<file path="config.mk">
export PLATFORM = asap7
export DESIGN_NAME = lsw_drain
export DESIGN_NICKNAME = d
export VERILOG_FILES = /design/src/rtl/lsq_pkg.sv /design/src/rtl/lsw_idx_add.sv /design/src/rtl/lsw_drain.sv
export SDC_FILE = /design/constraint.sdc
export NUM_CORES = 1
export LEC_CHECK = 0
export BUFFER_PORTS_ARGS = -buffer_cell BUFx2_ASAP7_75t_R
export CAP_MARGIN = 25
export CORE_ASPECT_RATIO = 1.25
export CORE_MARGIN = 1
export CORE_UTILIZATION = 25
export CORNER = TC
export CTS_CLUSTER_SIZE = 20
export DETAILED_ROUTE_END_ITERATION = 8
export PLACE_DENSITY = 0.44
export SLEW_MARGIN = 20
export SYNTH_ARGS = -nofsm -noshare
export SYNTH_HDL_FRONTEND = slang
export SYNTH_SLANG_ARGS = --single-unit
</file>
<file path="constraint.sdc">
# times in ps, capacitances in fF
create_clock -name clk -period 2700 [get_ports clk]
set_clock_uncertainty 20 [all_clocks]
set_input_delay 810 -clock clk [delete_from_list [all_inputs] [get_ports clk]]
set_output_delay 810 -clock clk [all_outputs]
set_load 0.5 [all_outputs]
</file>
<file path="src/rtl/lsq_pkg.sv">
// Shared store-queue definitions: store data buffer sizes, payload layout
// and entry index type.
package lsq_pkg;

    localparam int LSW_DATA_WIDTH = 139;
    localparam int LSW_ENTRIES = 240;

    typedef logic [7:0] lsw_idx_t;

    // Payload layout, msb first: size, byte enables, high-half valid, data.
    typedef struct packed {
        logic [1:0]   size;
        logic [7:0]   byte_en;
        logic         hi_valid;
        logic [127:0] data;
    } lsw_entry_t;

endpackage

</file>
<file path="src/rtl/lsw_idx_add.sv">
// Modular index adder: idx + inc (0..2), wrapping at N back to 0.
module lsw_idx_add #(
    parameter int W = 8,
    parameter int N = 240
) (
    input  logic [W-1:0] idx,
    input  logic [1:0]   inc,
    output logic [W-1:0] sum
);

    localparam logic [W:0] LIMIT = (W+1)'(N);

    logic [W:0] raw;
    logic [W:0] wrapped;

    always_comb begin
        raw = {1'b0, idx} + (W+1)'(inc);
        wrapped = raw - LIMIT;
        sum = (raw >= LIMIT) ? wrapped[W-1:0] : raw[W-1:0];
    end

endmodule

</file>
<file path="src/rtl/lsw_drain.sv">
// In-order drain of retired stores from the store data buffer onto two
// ordered cache write lanes, returning accepted indices to the allocator.
module lsw_drain
    import lsq_pkg::*;
#(
    parameter int DATA_WIDTH = LSW_DATA_WIDTH,
    parameter int ADDR_WIDTH = 8,
    parameter int ENTRY_COUNT = LSW_ENTRIES
) (
    input  logic                  clk,
    input  logic                  rst,
    input  logic                  buf_init,
    input  logic [1:0]            retire_cnt,
    output logic [ADDR_WIDTH-1:0] read_addr0,
    output logic [ADDR_WIDTH-1:0] read_addr1,
    input  logic [DATA_WIDTH-1:0] read_data0,
    input  logic [DATA_WIDTH-1:0] read_data1,
    output logic                  wr_valid0,
    output logic                  wr_valid1,
    output logic [DATA_WIDTH-1:0] wr_data0,
    output logic [DATA_WIDTH-1:0] wr_data1,
    output logic [ADDR_WIDTH-1:0] wr_idx0,
    output logic [ADDR_WIDTH-1:0] wr_idx1,
    input  logic                  wr_ready0,
    input  logic                  wr_ready1,
    output logic                  free_en,
    output logic [1:0]            free_cnt,
    output logic [ADDR_WIDTH-1:0] free_addr,
    output logic [ADDR_WIDTH-1:0] pending,
    output logic                  overflow
);

    localparam int AW = ADDR_WIDTH;
    localparam logic [AW:0] ENTRIES = (AW+1)'(ENTRY_COUNT);

    logic [AW-1:0] rd_ptr;
    logic [AW-1:0] rd_next;
    logic [AW-1:0] free_ptr;
    logic [AW-1:0] free_next;

    logic          fire0;
    logic          fire1;
    logic [1:0]    fire_cnt;
    logic [1:0]    lanes_cnt;
    logic [1:0]    kept;
    logic [1:0]    room;
    logic [1:0]    fill;

    logic [AW:0]   sum_chk;
    logic [AW:0]   pend_raw;
    logic [AW:0]   pend_cap;
    logic [AW-1:0] pend_next;

    logic                  n_valid0;
    logic                  n_valid1;
    logic [DATA_WIDTH-1:0] n_data0;
    logic [DATA_WIDTH-1:0] n_data1;
    logic [AW-1:0]         n_idx0;
    logic [AW-1:0]         n_idx1;

    assign read_addr0 = rd_ptr;

    lsw_idx_add #(.W(AW), .N(ENTRY_COUNT)) u_rd_plus1 (
        .idx (rd_ptr),
        .inc (2'd1),
        .sum (read_addr1)
    );

    lsw_idx_add #(.W(AW), .N(ENTRY_COUNT)) u_rd_adv (
        .idx (rd_ptr),
        .inc (fill),
        .sum (rd_next)
    );

    lsw_idx_add #(.W(AW), .N(ENTRY_COUNT)) u_free_adv (
        .idx (free_ptr),
        .inc (fire_cnt),
        .sum (free_next)
    );

    // Lane 1 only fires alongside lane 0, so lane 1 valid implies lane 0 valid.
    always_comb begin
        fire0 = wr_valid0 & wr_ready0;
        fire1 = fire0 & wr_valid1 & wr_ready1;
        fire_cnt = {1'b0, fire0} + {1'b0, fire1};
        lanes_cnt = {1'b0, wr_valid0} + {1'b0, wr_valid1};
        kept = lanes_cnt - fire_cnt;
        room = 2'd2 - kept;
        if (buf_init)
            fill = 2'd0;
        else if (pending >= AW'(room))
            fill = room;
        else
            fill = pending[1:0];
    end

    always_comb begin
        n_valid0 = 1'b0;
        n_data0 = wr_data0;
        n_idx0 = wr_idx0;
        if (!fire0 && wr_valid0) begin
            n_valid0 = 1'b1;
        end else if (fire0 && !fire1 && wr_valid1) begin
            n_valid0 = 1'b1;
            n_data0 = wr_data1;
            n_idx0 = wr_idx1;
        end else if (fill != 2'd0) begin
            n_valid0 = 1'b1;
            n_data0 = read_data0;
            n_idx0 = read_addr0;
        end
    end

    always_comb begin
        n_valid1 = 1'b0;
        n_data1 = wr_data1;
        n_idx1 = wr_idx1;
        if (!fire0 && wr_valid1) begin
            n_valid1 = 1'b1;
        end else if (kept == 2'd1 && fill != 2'd0) begin
            n_valid1 = 1'b1;
            n_data1 = read_data0;
            n_idx1 = read_addr0;
        end else if (kept == 2'd0 && fill == 2'd2) begin
            n_valid1 = 1'b1;
            n_data1 = read_data1;
            n_idx1 = read_addr1;
        end
    end

    // Cap pending so pending plus occupied lanes never exceeds the buffer.
    always_comb begin
        sum_chk = (AW+1)'(pending) + (AW+1)'(lanes_cnt) + (AW+1)'(retire_cnt);
        pend_raw = (AW+1)'(pending) + (AW+1)'(retire_cnt) - (AW+1)'(fill);
        pend_cap = ENTRIES - (AW+1)'(kept + fill);
        pend_next = (pend_raw > pend_cap) ? pend_cap[AW-1:0] : pend_raw[AW-1:0];
    end

    always_ff @(posedge clk or posedge rst) begin
        if (rst) begin
            rd_ptr <= '0;
            free_ptr <= '0;
            pending <= '0;
            overflow <= 1'b0;
            wr_valid0 <= 1'b0;
            wr_valid1 <= 1'b0;
            wr_data0 <= '0;
            wr_data1 <= '0;
            wr_idx0 <= '0;
            wr_idx1 <= '0;
            free_en <= 1'b0;
            free_cnt <= 2'd0;
            free_addr <= '0;
        end else begin
            rd_ptr <= rd_next;
            free_ptr <= free_next;
            pending <= pend_next;
            if (sum_chk > ENTRIES)
                overflow <= 1'b1;
            wr_valid0 <= n_valid0;
            wr_valid1 <= n_valid1;
            wr_data0 <= n_data0;
            wr_data1 <= n_data1;
            wr_idx0 <= n_idx0;
            wr_idx1 <= n_idx1;
            free_en <= (fire_cnt != 2'd0);
            free_cnt <= fire_cnt;
            free_addr <= free_ptr;
        end
    end

endmodule
</file>
==> run metrics, run 1 <==
outcome=complete, no violations; PD cells=2560 mW/mm^2; drt wl/cell=2.74 um; switching share of power=39.9%; Multi-input gate area=115 um^2; Compound-Gate Fraction of Synth Area=27.7%; Comb pwr share=49.7%; sw power=0.352 mW; FF/Latch Area=126 um^2; post-synthesis simple-gate area fraction=12.5%; Peak VDD IR=0.000639 V; full die area=0.00124 mm^2; Max Transition Viols Final=0; Clk pwr share=12.9%; antenna diode count=0; Initial Util=25.1%; routed vias=22188; Skew-Pair Late Insertion Delay=94 ps; initial DRC count=537; commonest cells after routing, fill and taps aside=BUFx2, INVx1, DFFASRHQNx1, TIEHIx1, NAND2x1; area grow syn2layout=25.0%; CTS buffer count=21; routed vias/inst=6.85; worst path cell trace=BUFx2 -> INVx1 -> OA21x2 -> OR4x1 -> FAx1 -> FAx1 -> FAx1 -> XNOR2x2 -> XNOR2x2 -> AND3x1 -> OR3x1 -> OA211x2 -> OR2x2 -> AOI22x1; Critical Path AT=1392 ps; Max clock buf depth=3; IO Port Bufs=616; Slew @ Worst Pin=245 ps; Boundary Pins=617; Final min period=1343 ps; Post-Syn Instances=2037; Core Util, Final=31.4%; grt ovf=0; gpl congestion=0.553; drt drc=0; xor-xnor portion of the synthesized cell area=1.23%; number of global-route vias before repair=20397; register area share after synthesis=45.7%; Slew HR=23.3%; fmax=0.745 GHz; # Max-Cap Violations=0; DP HPWL=6470 um; Root Driver=BUFx8; postcts setup bufs=0; chip width=31.7 um; CTS tree=built; nets@finish=3176; ANT nets after route=0; Finish-stage setup viols=0; Adder-Cell Fraction of Synth Area=0.466%; Critical Path Max Stage Delay=97 ps; count of state elements after synthesis=332; Post-Syn Area=276 um^2; share of layout cells above drive strength 1=36.5%; Fin. Hold Viols=0; CP delay by family, top=adder cells; Sink Count=332; RSZ-0062 raised after global routing=no; Int Power=0.530 mW; Synth warnings=1; largest net degree at the start of global routing=113; Avg Inst Size Synth=0.135 um^2; final setup TNS=0 ps; CTS resizes=0; first-pass GRT wire length=12800 um; Lkg Pwr=234 nW; Worst setup EP type=flop; register share of total power=37.4%; crit start category=primary input; Hold Buf Count CTS=0; floorplan row count=137; critical path's most frequent cell=FAx1; Unique masters post-synth=47; most common cell after layout, fill and taps aside=BUFx2; H-tree levels=1; chip height=39.1 um; CP required=2749 ps; Filler Cells Inserted=5435; GRT Resource Usage Total=8.31%; final wirelength=8890 um; worst-path maximum fanout=7; slowest stage cell, crit path=FAx1; Core ar.=0.00110 mm^2; Clk pin slew, worst setup/hold paths=16 ps; largest family of logic cells by synthesized area=compound AO/OA/AOI/OAI gates; period utilization=49.7%; Crit path buffers/inverters=2; min-delay worst type=flop to flop; Crit Path Class=primary input to flop; drt pass-1 iters=4
[path summary, 6_finish.rpt]
kind	start	end	slack, ps	cells after the start
setup / recovery	wr_ready0	pending[1]	1357	14
hold / removal	wr_data0[13]	wr_data0[13]	37	1
setup reg to reg	pending[4]	pending[1]	1981	13
hold reg to reg	wr_data0[13]	wr_data0[13]	37	1
max in group asynchronous	rst	wr_data0[37]	1687	4
min in group asynchronous	rst	wr_data0[125]	711	2
[synth_stat cells (all sizes together)]
master	n	area share (%)
AND3	9	0.33
AOI21	279	12
AO32	1	0.048
NOR2	14	0.49
AO31	3	0.25
NOR3	1	0.058
XNOR2	16	0.94
AO221	1	0.053
FA	5	0.37
OR4	5	0.19
OA21	18	0.67
AND2	14	0.49
OR3	14	0.44
AOI22	3	0.16
MAJ	2	0.095
NAND2	302	9.6
AO33	2	0.11
AO21	35	1.1
OA211	293	12
AOI221	1	0.074
OAI22	1	0.053
OR2	16	0.51
OAI21	10	0.42
DFFASRHQN	332	46
XOR2	5	0.29
AO22	3	0.14
AND5	1	0.042
AOI211	3	0.19
OR5	2	0.085
TIEHI	1	0.016
AND4	6	0.22
OA31	2	0.16
INV	490	7.8
BUF	147	4.7
[worst reg2reg max path, stage by stage (launching register included)]
cell	delay, ps
DFFASRHQNx1	97
AND3x4	61
AND2x4	27
OR4x1	52
FAx1	97
FAx1	64
FAx1	61
XNOR2x2	43
XNOR2x2	37
AND3x1	19
OR3x1	28
OA211x2	42
OR2x2	35
AOI22x1	18
[power by group through the flow]
stage	Combinational (mW)	Sequential, mW	Clock [mW]
after floorplan	0.322	0.319	0
after global placement	0.436	0.333	0
after detailed placement	0.438	0.334	0
after CTS	0.439	0.331	0.117
after global routing	0.467	0.336	0.121
final	0.439	0.330	0.114
[sequential cells by signal, summed over array words and instances, names as in the netlist]
signal      cells
free_addr       8
pending         8
wr_data1      139
wr_valid1       1
wr_valid0       1
wr_data0      139
free_ptr        8
wr_idx1         8
overflow        1
free_cnt        2
wr_idx0         8
read_addr0      8
free_en         1
[through the flow]
step | hold slack [ps] | instances | power, mW | setup slack (ps) | area [um^2]
after global placement | 37.8 | 3201 | 0.769 | 1272 | 334
final | 36.9 | 3240 | 0.882 | 1357 | 344
after CTS | 37.7 | 3235 | 0.886 | 1368 | 342
after global routing | 38.5 | 3240 | 0.924 | 1340 | 344
after floorplan | 35.3 | 2368 | 0.641 | 949 | 290
after detailed placement | 37.8 | 3201 | 0.773 | 1260 | 334
[area by class of cell]
class	count	area share [%]
Clock buffer	33	2.29
Clock inverter	1	0.0339
Inverter	490	6.25
Multi-Input combinational cell	1067	33.5
Sequential cell	332	36.5
Tap cell	343	2.90
Tie cell	332	4.22
Timing Repair Buffer	642	14.3
[kinds of logic (layout without fill, tap and decap cells)]
group | Yosys count | in the layout
AOI/OAI and AO/OA | 655 | 655
buffers and inverters | 637 | 1166
and+or+nand+nor | 384 | 384
DFF | 332 | 332
xor gates and xnor gates | 21 | 21
adders and majority gates | 7 | 7
other | 1 | 332
[layer usage]
| metal | global-route usage (%) | routed length (um) | vias up |
|---|---|---|---|
| M7 | 0 | 0 | - |
| M6 | 0 | 0 | 0 |
| M5 | 2.51 | 462 | 0 |
| M4 | 2.68 | 844 | 381 |
| M3 | 16.9 | 4230 | 1320 |
| M2 | 18.6 | 3350 | 12619 |
| M1 | - | - | 7868 |
(Power assumes the default switching activity.)
==> run 2: changes to the inputs <==
--- a/config.mk
+++ b/config.mk
@@ -13,7 +13,7 @@
 export CORNER = TC
 export CTS_CLUSTER_SIZE = 20
 export DETAILED_ROUTE_END_ITERATION = 8
-export PLACE_DENSITY = 0.44
+export PLACE_DENSITY = 0.45
 export SLEW_MARGIN = 20
 export SYNTH_ARGS = -nofsm -noshare
 export SYNTH_HDL_FRONTEND = slang
==> constraint.sdc (replaced) <==
# times in ps, capacitances in fF
create_clock -name clk -period 1200 [get_ports clk]
set_clock_uncertainty 20 [all_clocks]
set_input_delay 360 -clock clk [delete_from_list [all_inputs] [get_ports clk]]
set_output_delay 360 -clock clk [all_outputs]
set_load 0.5 [all_outputs]
==> run metrics, run 2 (same netlist as run 1, synthesis figures left out) <==
outcome=complete, no violations; largest net degree at the start of global routing=136; Slew @ Worst Pin=260 ps; drt wl/cell=2.72 um; Critical Path Max Stage Delay=99 ps; hold_ws=36.7 ps; chip height=39.1 um; Max Transition Viols Final=0; GR peak layer=M2; Crit Path Class=primary input to flop; Finish-stage setup viols=0; fin area=346 um^2; Sink Count=332; Largest regs=wr_data0 (139), wr_data1 (139); DR WL M3=4070 um; Hold Buf Count CTS=0; DP HPWL=6410 um; Worst setup EP type=flop; nets@finish=3179; share of layout cells above drive strength 1=36.6%; DRT M2 WL=3340 um; CTS resizes=0; first-pass GRT wire length=12800 um; Skew-Pair Late Insertion Delay=95 ps; worst-path maximum fanout=7; drt drc=0; Critical Path AT=948 ps; Fin. Hold Viols=0; antenna diode count=0; hold depth=1; Layout Cells excl Fill=3243; min-delay worst type=flop to flop; postcts setup bufs=0; ANT nets after route=0; final wirelength=8820 um; final setup TNS=0 ps; Multi-input gate area=115 um^2; gpl congestion=0.548; Final min period=898 ps; full die area=0.00124 mm^2; Inst Count DP=3203; grt ovf=0; Clk pin slew, worst setup/hold paths=16 ps; FF/Latch Area=126 um^2; floorplan row count=137; worst path cell trace=BUFx2 -> INVx1 -> OA21x2 -> OR4x1 -> FAx1 -> FAx1 -> FAx1 -> XNOR2x2 -> XNOR2x2 -> AND3x1 -> OR3x1 -> OA211x2 -> OR2x2 -> AOI22x1; routed vias/inst=6.90; Max clock buf depth=3; number of global-route vias before repair=20461; fmax=1.11 GHz; crit start category=primary input; pre-CTS setup slack=211 ps; PnR Total Power=1.98 mW; initial DRC count=485; Core Util, Final=31.5%; slowest stage cell, crit path=FAx1; drt pass-1 iters=4; most common cell after layout, fill and taps aside=BUFx2; M3 Use GR=16.1%; Boundary Pins=617; Register-to-Register Path Depth=13; PD cells=5740 mW/mm^2; GRT Resource Usage Total=8.23%; Core ar.=0.00110 mm^2; Slew HR=18.7%; Worst Setup Slack, final=302 ps; RSZ-0062 raised after global routing=no; CP required=1250 ps; M4 Use GR=2.93%; period utilization=74.8%; Lkg Pwr=237 nW; Root Driver=BUFx8; CTS buffer count=21; IO Port Bufs=616; routed vias=22387; Filler Cells Inserted=5479; critical path's most frequent cell=FAx1; M2 usage=18.7%; commonest cells after routing, fill and taps aside=BUFx2, INVx1, DFFASRHQNx1, TIEHIx1, NAND2x1; # Max-Cap Violations=0; area grow syn2layout=25.4%; M4 WL=914 um; Peak VDD IR=0.00134 V; chip width=31.7 um; Initial Util=25.1%; Post-DP Area=335 um^2; H-tree levels=1; CTS tree=built
## run 2: cell count changes in the layout (fill, tap and decap cells not counted), sizes merged
cell,before,now
BUF,675,677
INV,491,492
## run 2: final timing paths
path	from	slack [ps]	to
worst max register to register	pending[4]	474	pending[1]
worst max-delay path	wr_ready0	302	pending[1]
min in group asynchronous	rst	254	wr_data1[30]
worst min register to register	wr_data1[64]	37	wr_data1[64]
max in group asynchronous	rst	694	wr_idx0[0]
worst min-delay path	wr_data1[64]	37	wr_data1[64]
## run 2: final cells by class
cell class / count / share of cell area, %
Multi-Input combinational cell: 1067 / 33.3
Inverter: 490 / 6.25
Timing Repair Buffer: 645 / 14.6
Sequential cell: 332 / 36.4
Tie cell: 332 / 4.20
Tap cell: 343 / 2.89
Clock buffer: 32 / 2.27
Clock inverter: 2 / 0.0464
## run 2: power breakdown
| part | internal, mW | switching, mW | total, mW |
|---|---|---|---|
| logic | 0.472 | 0.511 | 0.984 |
| clock network | 0.135 | 0.120 | 0.256 |
| registers | 0.584 | 0.159 | 0.743 |
| total | 1.19 | 0.791 | 1.98 |
## run 2: worst max-delay path, delay by kind of cell
family                   cells  cell delay [ps]
XOR/XNOR                     2               81
buffers and inverters        2               48
AO/OA/AOI/OAI                3               93
AND/OR/NAND/NOR              4              139
adder cells (fa/ha/maj)      3              224
## run 2: per-layer routing
layer | share of wire [%] | vias to the layer above
M4 | 10 | 366
M5 | 5.5 | 2
M6 | 0.011 | 0
M3 | 46 | 1408
M1 | - | 7876
M7 | 0 | -
M2 | 38 | 12735
